**src/rtl/cp0_regs_pkg.sv**
```systemverilog
// Shared definitions for the CP0 register block.
//   - cp0_regfile_t : packed snapshot of every implemented CP0 register
//   - RS_*          : mtc0 register-select codes (0 means "no write")
//   - EXC_*         : ExcCode values
//   - STATUS_* / CAUSE_* : bit positions inside Status and Cause
package cp0_regs_pkg;

    // mtc0 select codes use the architectural register numbers.
    localparam logic [7:0] RS_NONE     = 8'd0;
    localparam logic [7:0] RS_BADVADDR = 8'd8;
    localparam logic [7:0] RS_COUNT    = 8'd9;
    localparam logic [7:0] RS_COMPARE  = 8'd11;
    localparam logic [7:0] RS_STATUS   = 8'd12;
    localparam logic [7:0] RS_CAUSE    = 8'd13;
    localparam logic [7:0] RS_EPC      = 8'd14;

    localparam logic [4:0] EXC_INT  = 5'd0;
    localparam logic [4:0] EXC_ADEL = 5'd4;
    localparam logic [4:0] EXC_ADES = 5'd5;
    localparam logic [4:0] EXC_SYS  = 5'd8;
    localparam logic [4:0] EXC_BP   = 5'd9;
    localparam logic [4:0] EXC_RI   = 5'd10;
    localparam logic [4:0] EXC_OV   = 5'd12;

    localparam int STATUS_BEV   = 22;
    localparam int STATUS_IM_HI = 15;
    localparam int STATUS_IM_LO = 8;
    localparam int STATUS_EXL   = 1;
    localparam int STATUS_IE    = 0;

    localparam int CAUSE_BD      = 31;
    localparam int CAUSE_TI      = 30;
    localparam int CAUSE_IP_HI   = 15;
    localparam int CAUSE_IP_LO   = 8;
    localparam int CAUSE_CODE_HI = 6;
    localparam int CAUSE_CODE_LO = 2;

    // BEV is hard-wired to 1; everything else in Status resets to 0.
    localparam logic [31:0] STATUS_RESET = 32'h0040_0000;

    typedef struct packed {
        logic [31:0] badvaddr;
        logic [31:0] count;
        logic [31:0] compare;
        logic [31:0] status;
        logic [31:0] cause;
        logic [31:0] epc;
    } cp0_regfile_t;

endpackage

```
**src/rtl/cp0_regs_timer.sv**
```systemverilog
// Count/Compare timer for CP0.
//   clk, reset      : clock, async active-high reset
//   count_we        : load Count from wdata (also restarts the divider tick)
//   compare_we      : load Compare from wdata (also clears TI)
//   wdata           : write data
//   count, compare  : current register values
//   ti              : timer interrupt, set the cycle after Count==Compare
module cp0_timer #(
    parameter int COUNT_DIV = 2
) (
    input  logic        clk,
    input  logic        reset,
    input  logic        count_we,
    input  logic        compare_we,
    input  logic [31:0] wdata,
    output logic [31:0] count,
    output logic [31:0] compare,
    output logic        ti
);
    localparam bit DIV_ONE = (COUNT_DIV == 1);

    logic [31:0] count_reg;
    logic [31:0] compare_reg;
    logic        tick_reg;
    logic        ti_reg;
    logic        count_inc;

    // With a divide-by-2 the tick marks every second cycle; divide-by-1 ignores it.
    assign count_inc = DIV_ONE | tick_reg;

    always_ff @(posedge clk or posedge reset) begin
        if (reset) begin
            count_reg   <= '0;
            compare_reg <= '0;
            tick_reg    <= 1'b0;
            ti_reg      <= 1'b0;
        end else begin
            if (count_we) begin
                count_reg <= wdata;
                tick_reg  <= 1'b0;
            end else begin
                tick_reg <= ~tick_reg;
                if (count_inc) begin
                    count_reg <= count_reg + 32'd1;
                end
            end
            // A Compare write clears TI even when the match fires that same cycle.
            if (compare_we) begin
                compare_reg <= wdata;
                ti_reg      <= 1'b0;
            end else if (count_reg == compare_reg) begin
                ti_reg <= 1'b1;
            end
        end
    end

    assign count   = count_reg;
    assign compare = compare_reg;
    assign ti      = ti_reg;
endmodule

```
**src/rtl/cp0_regs.sv**
```systemverilog
// CP0 system-control registers: Status, Cause, EPC, BadVAddr, Count, Compare.
//   clk, reset         : clock, async active-high reset
//   write_regsel/data  : mtc0 target select (0 = none) and data
//   write_PC, wfirst, wsecond : debug-only, not used by the logic
//   exc_*              : exception commit with its code, PC, delay-slot flag, bad address
//   eret               : eret commit
//   ext_int            : hardware interrupt lines (registered into Cause.IP[7:2])
//   cp0_reg            : current register values
//   int_pending        : enabled, unmasked interrupt present
//   cp0_flush          : flush request, redirect_pc is its target
module cp0_regs
    import cp0_regs_pkg::*;
#(
    parameter logic [31:0] EXC_VECTOR = 32'hBFC0_0380,
    parameter int          COUNT_DIV  = 2
) (
    input  logic         clk,
    input  logic         reset,
    input  logic [7:0]   write_regsel,
    input  logic [31:0]  write_data,
    input  logic [31:0]  write_PC,
    input  logic         wfirst,
    input  logic         wsecond,
    input  logic         exc_valid,
    input  logic [4:0]   exc_code,
    input  logic [31:0]  exc_pc,
    input  logic         exc_bd,
    input  logic [31:0]  exc_badvaddr,
    input  logic         exc_badv_we,
    input  logic         eret,
    input  logic [5:0]   ext_int,
    output cp0_regfile_t cp0_reg,
    output logic         int_pending,
    output logic         cp0_flush,
    output logic [31:0]  redirect_pc
);
    logic [7:0]  im_reg;
    logic        exl_reg;
    logic        ie_reg;
    logic        bd_reg;
    logic [4:0]  code_reg;
    logic [1:0]  ip_sw_reg;
    logic [5:0]  ext_int_reg;
    logic [31:0] epc_reg;
    logic [31:0] badvaddr_reg;

    logic [31:0] count;
    logic [31:0] compare;
    logic        ti;
    logic [7:0]  ip;
    logic [31:0] status_val;
    logic [31:0] cause_val;

    // Debug-only inputs are deliberately left unused.
    logic unused_debug;
    assign unused_debug = &{1'b0, write_PC, wfirst, wsecond};

    // An exception drops any same-cycle mtc0, including to the timer.
    logic mtc0_ok;
    assign mtc0_ok = ~exc_valid;

    cp0_timer #(.COUNT_DIV(COUNT_DIV)) u_timer (
        .clk        (clk),
        .reset      (reset),
        .count_we   (mtc0_ok && (write_regsel == RS_COUNT)),
        .compare_we (mtc0_ok && (write_regsel == RS_COMPARE)),
        .wdata      (write_data),
        .count      (count),
        .compare    (compare),
        .ti         (ti)
    );

    always_ff @(posedge clk or posedge reset) begin
        if (reset) begin
            im_reg       <= '0;
            exl_reg      <= 1'b0;
            ie_reg       <= 1'b0;
            bd_reg       <= 1'b0;
            code_reg     <= '0;
            ip_sw_reg    <= '0;
            ext_int_reg  <= '0;
            epc_reg      <= '0;
            badvaddr_reg <= '0;
        end else begin
            ext_int_reg <= ext_int;
            if (exc_valid) begin
                code_reg <= exc_code;
                exl_reg  <= 1'b1;
                // Nested exceptions keep the original return point.
                if (!exl_reg) begin
                    epc_reg <= exc_bd ? (exc_pc - 32'd4) : exc_pc;
                    bd_reg  <= exc_bd;
                end
                if (exc_badv_we) begin
                    badvaddr_reg <= exc_badvaddr;
                end
            end else begin
                if (eret) begin
                    exl_reg <= 1'b0;
                end
                case (write_regsel)
                    RS_STATUS: begin
                        im_reg <= write_data[STATUS_IM_HI:STATUS_IM_LO];
                        ie_reg <= write_data[STATUS_IE];
                        // eret owns EXL in the cycle it commits.
                        if (!eret) begin
                            exl_reg <= write_data[STATUS_EXL];
                        end
                    end
                    RS_CAUSE: ip_sw_reg <= write_data[CAUSE_IP_LO+1:CAUSE_IP_LO];
                    RS_EPC:   epc_reg   <= write_data;
                    default:  ;
                endcase
            end
        end
    end

    // IP7 shares the timer interrupt with external line 5.
    assign ip = {ext_int_reg[5] | ti, ext_int_reg[4:0], ip_sw_reg};

    always_comb begin
        status_val = STATUS_RESET;
        status_val[STATUS_IM_HI:STATUS_IM_LO] = im_reg;
        status_val[STATUS_EXL] = exl_reg;
        status_val[STATUS_IE]  = ie_reg;
    end

    always_comb begin
        cause_val = '0;
        cause_val[CAUSE_BD] = bd_reg;
        cause_val[CAUSE_TI] = ti;
        cause_val[CAUSE_IP_HI:CAUSE_IP_LO]     = ip;
        cause_val[CAUSE_CODE_HI:CAUSE_CODE_LO] = code_reg;
    end

    assign cp0_reg.badvaddr = badvaddr_reg;
    assign cp0_reg.count    = count;
    assign cp0_reg.compare  = compare;
    assign cp0_reg.status   = status_val;
    assign cp0_reg.cause    = cause_val;
    assign cp0_reg.epc      = epc_reg;

    assign int_pending = ie_reg & ~exl_reg & (|(ip & im_reg));
    assign cp0_flush   = exc_valid | eret;
    assign redirect_pc = exc_valid ? EXC_VECTOR : epc_reg;
endmodule

```
**config.mk**
```make
export PLATFORM = ihp-sg13g2
export DESIGN_NAME = cp0_regs
export DESIGN_NICKNAME = d
export VERILOG_FILES = /design/src/rtl/cp0_regs_pkg.sv /design/src/rtl/cp0_regs_timer.sv /design/src/rtl/cp0_regs.sv
export SDC_FILE = /design/constraint.sdc
export NUM_CORES = 1
export LEC_CHECK = 0
export CAP_MARGIN = 20
export CORE_MARGIN = 30
export CORE_UTILIZATION = 55
export CTS_CLUSTER_SIZE = 4
export DETAILED_ROUTE_END_ITERATION = 16
export DONT_BUFFER_PORTS = 1
export GPL_TIMING_DRIVEN = 1
export PLACE_DENSITY = 0.82
export RECOVER_POWER = 100
export SLEW_MARGIN = 20
export SYNTH_ARGS = -nofsm -noshare
export SYNTH_HDL_FRONTEND = slang
export SYNTH_SLANG_ARGS = --single-unit
export TNS_END_PERCENT = 5
```
**constraint.sdc**
```tcl
create_clock -name clk -period 10 [get_ports clk]
set_input_delay 1 -clock clk [delete_from_list [all_inputs] [get_ports clk]]
set_output_delay 1 -clock clk [all_outputs]
set_load 0.1 [all_outputs]
```
# Yosys cells after proc, flatten, opt, wreduce, memory -nomap -nowiden
# Index checks and enable logic that the tools add are counted.
[word_totals] wordCells=55 output_inout_bits=226 register_bits=154 in_bits=155
[classes] mux=14 add_sub_neg=2 n_eq_ne=7 bitwise=8 reduce_logical=11
[ops] op="$mux 32" n=7
[ops] op="$eq 8x4->1 const B" n=5
[ops] op="$add 32x1->32 const B" n=1
[ops] op="$eq 32x32->1" n=1
[ops] op="$sub 32x3->32 const B" n=1
[ops] op="$reduce_and 2->1" n=5
[ops] op="$and 8x8->8" n=1
[ops] op="$reduce_or 8->1" n=1
[ops] op="$mux 1" n=7
[ops] op="$reduce_bool 2->1" n=3
[ops] op="$not 1->1" n=3
[ops] op="$and 1x1->1" n=2
[ops] op="$logic_and 1x1->1" n=2
[ops] op="$ne 2x2->1 const B" n=1
[ops] op="$or 1x1->1" n=2

# Depth between registers and ports, before layout
# Gate-level depths: netlist (run 1).
[logic_depth] word_depth=4 depth_mapped=8 mapped_depth_nobuf=6

# Hierarchy
# From an unflattened synthesis (run 1), not the netlist that was laid out.
[unflattened] hier_cells=799 hier_area_um2=14818.0
[modules_own_cells] module="cp0_regs" cells_per_inst=494 instances=1 seq_area_each_um2=4311.0 area_per_inst_um2=8792.4
[modules_own_cells] module="cp0_timer" cells_per_inst=305 instances=1 seq_area_each_um2=3233.3 area_per_inst_um2=6025.6

# Worst setup path after synthesis (run 1)
# Ideal clock, no wire load.
[synth_timing] kind="input -> output" from="input port exc_valid" to="output port redirect_pc[12]" path_stages=5 path_slack_ps=6822 path_buffers=4 arrival_ps=2178 required_time_ps=9000 cell_sequence="buf_2 buf_1 buf_1 buf_1 nor2b_1"
[synth_via] elab_chain_len=1
[synth_lines] element="from (decl)" line_no="cp0_regs.sv:24" text="input logic exc_valid,"
[synth_lines] element="$mux 32" line_no="cp0_regs.sv:145" text="assign redirect_pc = exc_valid ? EXC_VECTOR : epc_reg;"
[synth_lines] element="to (decl)" line_no="cp0_regs.sv:35" text="output logic [31:0] redirect_pc"
# No other way between the ends.

==> results_dict.tcl, run 1 <==
set metrics [dict create \
    setup_violations 0 \
    power.total_uw 2116 \
    cts_setup_buffers 0 \
    power.density_nw_per_um2 134.0 \
    ant_nets 0 \
    crit_path_end "int_pending" \
    antenna_found_initial 0 \
    reg2reg_to "u_timer.count[14]" \
    grt_max_degree 99 \
    nFillCells 1237 \
    core_sq_um 25600 \
    ioPinCount 381 \
    hp-start "u_timer.count_inc" \
    whs_path_depth 1 \
    fin_area_sq_um 15790 \
    finClkSkew_ns 0.004269 \
    final_common_cell "dfrbpq_1" \
    max-vdd-ir-drop_uv 1086 \
    crit_fanout 3 \
    required_ns 9.00 \
    crit_type "reg2out" \
    worstMarginPinSlew_ns 1.313 \
    hold_class "reg2reg" \
    rsz0062_at_grt "false" \
    drc 0 \
    ctsHoldBuffers 0 \
    grt_pass1_wl_um 53980 \
    rows 42 \
    slew_violations 0 \
    vias 5814 \
    setup_tns_ns 0 \
    status "finished with violations" \
    area_growth_pct 9.760 \
    cap_violations 0 \
    insertion_delay_ns 0.37 \
    cts_resized 0 \
    clockBufferDepth 3 \
    gr-total-overflow 0 \
    cts.clk_slew.worst_paths_ns 0.03 \
    gp_congestion 0.6082 \
    taps 0 \
    drt_wl_total_um 39870 \
    finalHoldViolCount 0 \
    cts_made_buffers 49 \
    start_util 0.5620 \
    r2r_slack_ns 7.83 \
    postPlaceCellArea_sq_um 14300 \
    p_leak_uw 0.7223 \
    dpl.hpwl_um 33200 \
    netlist_area_sq_um 14390 \
    die_h_um 221.8 \
    clock-root-buffer "buf_8" \
    die_area_sq_um 49170 \
    cp-startpoint "u_timer.ti" \
    relSlewSlack 0.4763 \
    end_kind "output port" \
    dieWidth_um 221.8 \
    period_share 0.3520 \
    finalNetCount 993 \
    yosysSeqAreaShare 0.5243 \
    synth_seq_cells 154 \
    fmax_mhz 284.1 \
    track_usage 0.1039 \
    r2r_cells 7 \
    yosysWarnings 1 \
    final_cell_mix "154 x dfrbpq_1, 84 x mux2_1, 70 x nand2_1, 70 x o21ai_1, 52 x buf_1" \
    drv_fanout 1 \
    synth.distinct_cells 37 \
    first_iter_violations 338 \
    worstReg2RegStart "u_timer.count[0]" \
    routed_via_density 6.905 \
    drive_gt1_frac 0.06295 \
    port_buffers 0 \
    period_needed_ns 3.520 \
    clock_sinks 154 \
    grt_pass1_vias 5912 \
    syn_inst 791 \
    dr.pass1.iters 4 \
    cts_tree "done" \
    htree_levels 5 \
    antenna_cells 0 \
    syn_avg_cell_area_sq_um 18.19 \
    avgRoutedWirePerCell_um 47.35 \
    crit_path_start_kind "flop" \
    cp.arrival_ns 2.52 \
    violations "max-fanout violations" \
]
[layer usage]
layer	global-route usage	routed length, um
Metal5	0	33
Metal4	0.008571	1517
Metal3	0.1658	17820
Metal2	0.2509	20500
[report_power, final]
| group | internal, uW | switching, uW |
|---|---|---|
| Combinational | 60.0 | 134 |
| Clock | 475 | 209 |
| Sequential | 918 | 319 |
| Total | 1450 | 661 |
[layout make-up]
| type | count | area [sq um] | share of cell area |
|---|---|---|---|
| clock buffer | 49 | 1504 | 0.09523 |
| inverter | 20 | 108.9 | 0.006893 |
| multi-input combinational | 522 | 5944 | 0.3763 |
| clock inverter | 6 | 32.66 | 0.002068 |
| tie | 39 | 283.0 | 0.01792 |
| sequential | 154 | 7544 | 0.4777 |
| timing repair buffer | 52 | 377.4 | 0.02389 |
[how the worst min path moves through the flow]
stage	endpoint
after floorplan	u_timer.count_inc
after CTS	u_timer.count_inc
after global placement	u_timer.count_inc
after global routing	u_timer.count_inc
final	u_timer.count_inc
after detailed placement	u_timer.count_inc
[synthesized netlist by cell type]
cell | number | share of area
tiehi | 1 | 0.00050
o21ai_1 | 70 | 0.044
nor2_2 | 1 | 0.00076
and4_1 | 2 | 0.0020
nand3b_1 | 6 | 0.0053
inv_1 | 20 | 0.0076
nand2_1 | 70 | 0.035
xnor2_1 | 30 | 0.030
xor2_1 | 49 | 0.049
nor3_1 | 27 | 0.017
buf_2 | 9 | 0.0057
nor3_2 | 1 | 0.0011
nor4_2 | 4 | 0.0061
nand3_1 | 16 | 0.010
a221oi_1 | 7 | 0.0071
a22oi_1 | 3 | 0.0023
nor2b_1 | 25 | 0.016
buf_1 | 80 | 0.040
and2_2 | 2 | 0.0015
nor2b_2 | 1 | 0.00088
nor4_1 | 18 | 0.014
and3_1 | 5 | 0.0044
or3_1 | 2 | 0.0018
a21o_1 | 2 | 0.0018
or4_1 | 2 | 0.0020
nand4_1 | 10 | 0.0076
buf_8 | 2 | 0.0033
nand2b_1 | 5 | 0.0032
and2_1 | 5 | 0.0032
nand2b_2 | 1 | 0.0010
dfrbpq_1 | 154 | 0.52
or2_1 | 20 | 0.013
tielo | 1 | 0.00050
a21oi_1 | 21 | 0.013
nor2_1 | 33 | 0.017
mux2_1 | 84 | 0.11
buf_4 | 2 | 0.0020
[per-stage QoR]
step	hold slack [ns]	cells	util	setup WS, ns
5_1_grt	0.3301	842	0.6169	6.411
3_5_place_dp	0.3058	787	0.5584	6.838
4_1_cts	0.3133	842	0.6184	6.448
6_report	0.3167	842	0.6169	6.480
3_3_place_gp	0.2998	787	0.5584	6.844
2_1_floorplan	0.2823	828	-	6.169
[cell families (layout without fill, tap and decap cells)]
family | after synthesis | after routing | share of synthesized area
XOR/XNOR | 79 | 79 | 0.07969
flip-flops | 154 | 154 | 0.5243
AND/OR/NAND/NOR | 256 | 256 | 0.1618
multiplexers | 84 | 84 | 0.1059
AO/OA/AOI/OAI | 103 | 103 | 0.06846
buffers and inverters | 113 | 127 | 0.05888
other | 2 | 39 | 0.001009
[critical path, stage by stage, from the launching register on]
cell and delay (ns):
dfrbpq_1 0.51, or2_1 0.47, a21oi_1 0.16, nor3_1 1.01
No activity file was read; power rests on OpenSTA's default activity.
==> run 2, diff against run 1 <==
Settings changed: ABC_AREA set to 1, PLACE_DENSITY 0.82 to 0.85.
Clock period 10 ns to 3.2 ns, I/O delays scaled along.
==> results_dict.tcl, run 2 <==
set metrics [dict create \
    synth_comb_area_leader "simple AND/OR/NAND/NOR gates" \
    relSlewSlack 0.6338 \
    setup_tns_ns 0 \
    power.density_nw_per_um2 448.5 \
    yosysMostFrequentCell "dfrbpq_1" \
    final_common_cell "dfrbpq_1" \
    wl_metal4_um 1339 \
    yosysWarnings 1 \
    grt_pass1_vias 6560 \
    end_kind "flop" \
    setup_violations 0 \
    clock_sinks 154 \
    synth_top_area_frac 0.5205 \
    max-vdd-ir-drop_uv 6157 \
    utilization 0.6347 \
    status "finished with violations" \
    taps 0 \
    drt_wl_total_um 42500 \
    wl_metal2_um 20260 \
    insertion_delay_ns 0.37 \
    first_iter_violations 410 \
    cts.clk_slew.worst_paths_ns 0.03 \
    die_area_sq_um 49440 \
    antenna_found_initial 0 \
    crit_chain "nand3_1, nor3_2, nand4_1, nor3_2, nand4_1, nor3_2, nand4_1, nor3_2, nand4_1, nor3_2, nand4_1, nand2_1, nand2_2, nand2_2" \
    grt_pass1_wl_um 57930 \
    synth_compound_area_frac 0.1312 \
    finalHoldViolCount 0 \
    synth.top_cells.by_count "154 x dfrbpq_1, 112 x inv_1, 105 x nand2_1, 100 x o21ai_1, 82 x buf_1" \
    setup_ws_ns 0.2915 \
    grt_max_degree 52 \
    final_cell_mix "154 x dfrbpq_1, 118 x inv_1, 105 x nand2_1" \
    area_growth_pct 12.43 \
    synth.distinct_cells 31 \
    yosysSeqAreaShare 0.5205 \
    r2r_slack_ns 0.29 \
    p_leak_uw 0.6972 \
    port_buffers 0 \
    finalNetCount 1151 \
    rows 42 \
    die_h_um 222.4 \
    timing.hold.ws_ns 0.07832 \
    reg2reg_to "u_timer.count[29]" \
    antenna_cells 0 \
    fin_area_sq_um 16300 \
    dieWidth_um 222.4 \
    syn_avg_cell_area_sq_um 15.95 \
    postPlaceCellArea_sq_um 14670 \
    cts_made_buffers 49 \
    hold_class "in2reg" \
    crit_type "reg2reg" \
    cap_violations 0 \
    synth.area.mux_share 0.06008 \
    track_usage 0.1094 \
    avgRoutedWirePerCell_um 42.50 \
    worstReg2RegStart "u_timer.count[2]" \
    required_ns 3.45 \
    period_needed_ns 2.908 \
    cts_resized 0 \
    clock-root-buffer "buf_8" \
    hp-start "write_data[5]" \
    worstMarginPinSlew_ns 0.9182 \
    drv_fanout 1 \
    whs_path_depth 2 \
    cts_tree "done" \
    gp_congestion 0.6409 \
    drc 0 \
    cts_setup_buffers 0 \
    cp_slowest_cell "nand4_1" \
    min_to "u_timer.compare[5]" \
    syn_inst 909 \
    ant_nets 0 \
    synth_area_leaders "dfrbpq_1 52%, o21ai_1 6.3%, mux2_1 6.0%" \
    cp.arrival_ns 3.16 \
    r2r_cells 14 \
    start_util 0.5645 \
    highest_layer "Metal5" \
    slew_violations 0 \
    violations "max-fanout violations" \
    htree_levels 5 \
    finClkSkew_ns 0.006454 \
    synth_flop_cell "dfrbpq_1" \
    rsz0062_at_grt "false" \
    crit_path_start_kind "flop" \
    synth-simple-area-share 0.1498 \
    synthXorXnorAreaFrac 0.04706 \
    crit_fanout 7 \
    fmax_mhz 343.8 \
    synth_seq_cells 154 \
    dpl.hpwl_um 35100 \
    period_share 0.9089 \
    core_sq_um 25680 \
    dr.pass1.iters 4 \
    gr-total-overflow 0 \
    ioPinCount 381 \
    netlist_area_sq_um 14500 \
    drive_gt1_frac 0.05800 \
    routed_via_density 6.727 \
    clockBufferDepth 3 \
    dp_slack_ns 0.4056 \
    max_stage_delay_ns 0.30 \
    vias 6727 \
    wl_metal3_um 20800 \
    synth_top_area_cell "dfrbpq_1" \
]
## run 2: layout make-up
class	count	area (sq um)
Fill cell	1239	9382
Sequential cell	154	7544
Multi-Input combinational cell	551	5625
Clock buffer	49	1504
Timing Repair Buffer	89	700.4
Inverter	112	609.6
Tie cell	39	283.0
Clock inverter	6	32.66
## run 2: cell families after synthesis
logic type,after synthesis
compound gates,196
mux,48
simple gates,260
other cells,2
flops,154
xor+xnor,47
buf+inv,202
## run 2: worst max-delay path by stage
| stage | cells after the start | start | to |
|---|---|---|---|
| finish | 14 | u_timer.count[2] | u_timer.count[29] |
| global route | 14 | u_timer.count[1] | u_timer.count[28] |
| CTS | 14 | u_timer.count[1] | u_timer.count[29] |
| detailed placement | 14 | u_timer.count[2] | u_timer.count[28] |
| global placement | 14 | u_timer.count[2] | u_timer.count[29] |
| floorplan | 1 | reset | badvaddr_reg[0] |
## run 2: worst max-delay path, delay by kind of cell (launching register included)
family | cells | cell delay [ns]
AND/OR/NAND/NOR | 14 | 2.62
flip-flops | 1 | 0.18
## run 2: per-layer routing
metal,vias to the layer above,GRT usage
Metal5,-,0
Metal4,4,0.0006217
Metal3,227,0.1865
Metal2,3258,0.2574
Metal1,3238,-
## run 2: power breakdown
group / internal [uW] / switching, uW / total (uW)
Sequential: 2980 / 946 / 3920
Clock: 1490 / 666 / 2150
Combinational: 285 / 948 / 1230
Total: 4750 / 2560 / 7310
## run 2: through the flow
stage / total power (uW) / instances
2_1_floorplan: 4904 / 946
3_3_place_gp: 5132 / 939
3_5_place_dp: 5162 / 939
4_1_cts: 7323 / 1000
5_1_grt: 7532 / 1000
6_report: 7310 / 1000
## run 2: repair_timing
| action | in CTS | in global routing |
|---|---|---|
| endpoints found under the setup margin | 0 | 0 |
| hold endpoints to repair | 6 | 0 |
| hold buffers | 6 | 0 |
==> run 3, diff against run 2 <==
==> constraint.sdc (replaced) <==
create_clock -name clk -period 3.2 [get_ports clk]
set_input_delay 0.64 -clock clk [delete_from_list [all_inputs] [get_ports clk]]
set_output_delay 0.64 -clock clk [all_outputs]
set_load 0.1 [all_outputs]
==> results_dict.tcl, run 3 (synthesized netlist as in run 2, its figures left out) <==
set metrics [dict create \
    period_needed_ns 2.917 \
    power.total_uw 7332 \
    first_iter_violations 665 \
    critical_path.top_delay_family "simple AND/OR/NAND/NOR gates" \
    period_share 0.9116 \
    r2r_slack_ns 0.28 \
    r2r_cells 16 \
    track_usage 0.1096 \
    cts_tree "done" \
    cts_made_buffers 49 \
    insertion_delay_ns 0.38 \
    clock-root-buffer "buf_8" \
    die_area_sq_um 49440 \
    dpl.hpwl_um 35640 \
    final_common_cell "dfrbpq_1" \
    whs_path_depth 0 \
    cp.arrival_ns 3.16 \
    wl_metal4_um 1733 \
    setup_tns_ns 0 \
    cp_slowest_cell "nor3_2" \
    crit_buf_inv 2 \
    finalHoldViolCount 0 \
    worstMarginPinSlew_ns 0.6463 \
    setup_violations 0 \
    ant_nets 0 \
    wl_metal2_um 20280 \
    grt_pass1_vias 6731 \
    cts_resized 0 \
    required_ns 3.44 \
    power.density_nw_per_um2 444.1 \
    clock_sinks 154 \
    crit_fanout 7 \
    dieWidth_um 222.4 \
    max_stage_delay_ns 0.32 \
    p_leak_uw 0.6817 \
    gr-total-overflow 0 \
    taps 0 \
    violations "max-fanout violations" \
    routed_via_density 6.564 \
    antenna_found_initial 0 \
    clockBufferDepth 3 \
    wl_metal3_um 20590 \
    cts.clk_slew.worst_paths_ns 0.03 \
    relSlewSlack 0.7422 \
    crit_path_start_kind "flop" \
    max-vdd-ir-drop_uv 4406 \
    drive_gt1_frac 0.05695 \
    drv_fanout 1 \
    drt_wl_total_um 42610 \
    vias 6800 \
    hold_class "in2reg" \
    place.detailed.instances 976 \
    avgRoutedWirePerCell_um 41.13 \
    ioPinCount 381 \
    rows 42 \
    finClkSkew_ns 0.02047 \
    finalNetCount 1187 \
    drc 0 \
    end_kind "flop" \
    grt_pass1_wl_um 58410 \
    htree_levels 5 \
    cap_violations 0 \
    fmax_mhz 342.8 \
    start_util 0.5645 \
    antenna_cells 0 \
    area_growth_pct 13.88 \
    final_cell_mix "154 x dfrbpq_1, 125 x buf_1, 118 x inv_1" \
    rsz0062_at_grt "false" \
    status "finished with violations" \
    final_cells 1036 \
    die_h_um 222.4 \
    port_buffers 0 \
    slew_violations 0 \
    core_sq_um 25680 \
    crit_type "reg2reg" \
    grt_max_degree 52 \
    crit_chain "nand3_1, nor3_2, nand4_1, nor3_2, nand4_1, buf_1, nor3_2, nand4_1, buf_1, nor3_2, nand4_1, nor3_2, nand4_1, nand2_1, nand2_2, nand2_2" \
    dr.pass1.iters 5 \
    gp_congestion 0.6462 \
    path_depth 16 \
    nFillCells 1244 \
]
[run 3: changes by cell type in the layout (fill, tap and decap cells not counted), sizes merged]
cell,delta
dlygate4sd3,-6
buf,+42
[run 3: per-layer routing]
| layer | up-vias | global-route usage | part of all wire |
|---|---|---|---|
| Metal4 | 3 | 0.004885 | 0.041 |
| Metal2 | 3259 | 0.2517 | 0.48 |
| Metal3 | 234 | 0.1884 | 0.48 |
| Metal1 | 3304 | - | - |
| Metal5 | - | 0 | 0.000094 |
[run 3: worst paths after layout]
check,from,endpoint
worst max register to register,u_timer.count[2],u_timer.count[29]
worst min-delay path,ext_int[3],ext_int_reg[3]
min in group asynchronous,reset,u_timer.compare[29]
max in group asynchronous,reset,epc_reg[17]
worst min register to register,u_timer.count_inc,u_timer.count[0]
worst max-delay path,u_timer.count[2],u_timer.count[29]
[run 3: report_power, final]
part | internal [uW] | switching [uW] | total, uW
clock network | 1490 | 667 | 2150
logic | 298 | 1010 | 1310
registers | 2980 | 893 | 3870
total | 4760 | 2570 | 7330
[run 3: stage by stage]
step | setup WS (ns) | hold WS, ns | util | instance area [sq um]
floorplan | 0.4013 | 0.2658 | - | 14770
global placement | 0.3249 | 0.3699 | 0.5820 | 14950
detailed placement | 0.1270 | 0.3746 | 0.5820 | 14950
CTS | 0.09697 | 0.2720 | 0.6418 | 16480
global route | 0.04651 | 0.2281 | 0.6429 | 16510
finish | 0.2829 | 0.2892 | 0.6429 | 16510
[run 3: what timing repair did]
| item | CTS | global route |
|---|---|---|
| setup buffers | 0 | 5 |
| hold buffers | 0 | 0 |
| setup endpoints to repair | 0 | 7 |
[run 3: worst register-to-register path: stages, from the launching register on]
cell	delay, ns
dfrbpq_1	0.18
nand3_1	0.16
nor3_2	0.17
nand4_1	0.24
nor3_2	0.20
nand4_1	0.14
buf_1	0.13
nor3_2	0.17
nand4_1	0.15
buf_1	0.15
nor3_2	0.13
nand4_1	0.31
nor3_2	0.32
nand4_1	0.18
nand2_1	0.08
nand2_2	0.06
nand2_2	0.03
[run 3: area by class of cell]
type / instances / area [sq um] / share of cell area
sequential: 154 / 7544 / 0.4570
clock inverter: 6 / 32.66 / 0.001978
inverter: 112 / 609.6 / 0.03693
tie: 39 / 283.0 / 0.01714
clock buffer: 49 / 1504 / 0.09111
multi-input combinational: 551 / 5628 / 0.3409
timing repair buffer: 125 / 907.2 / 0.05495
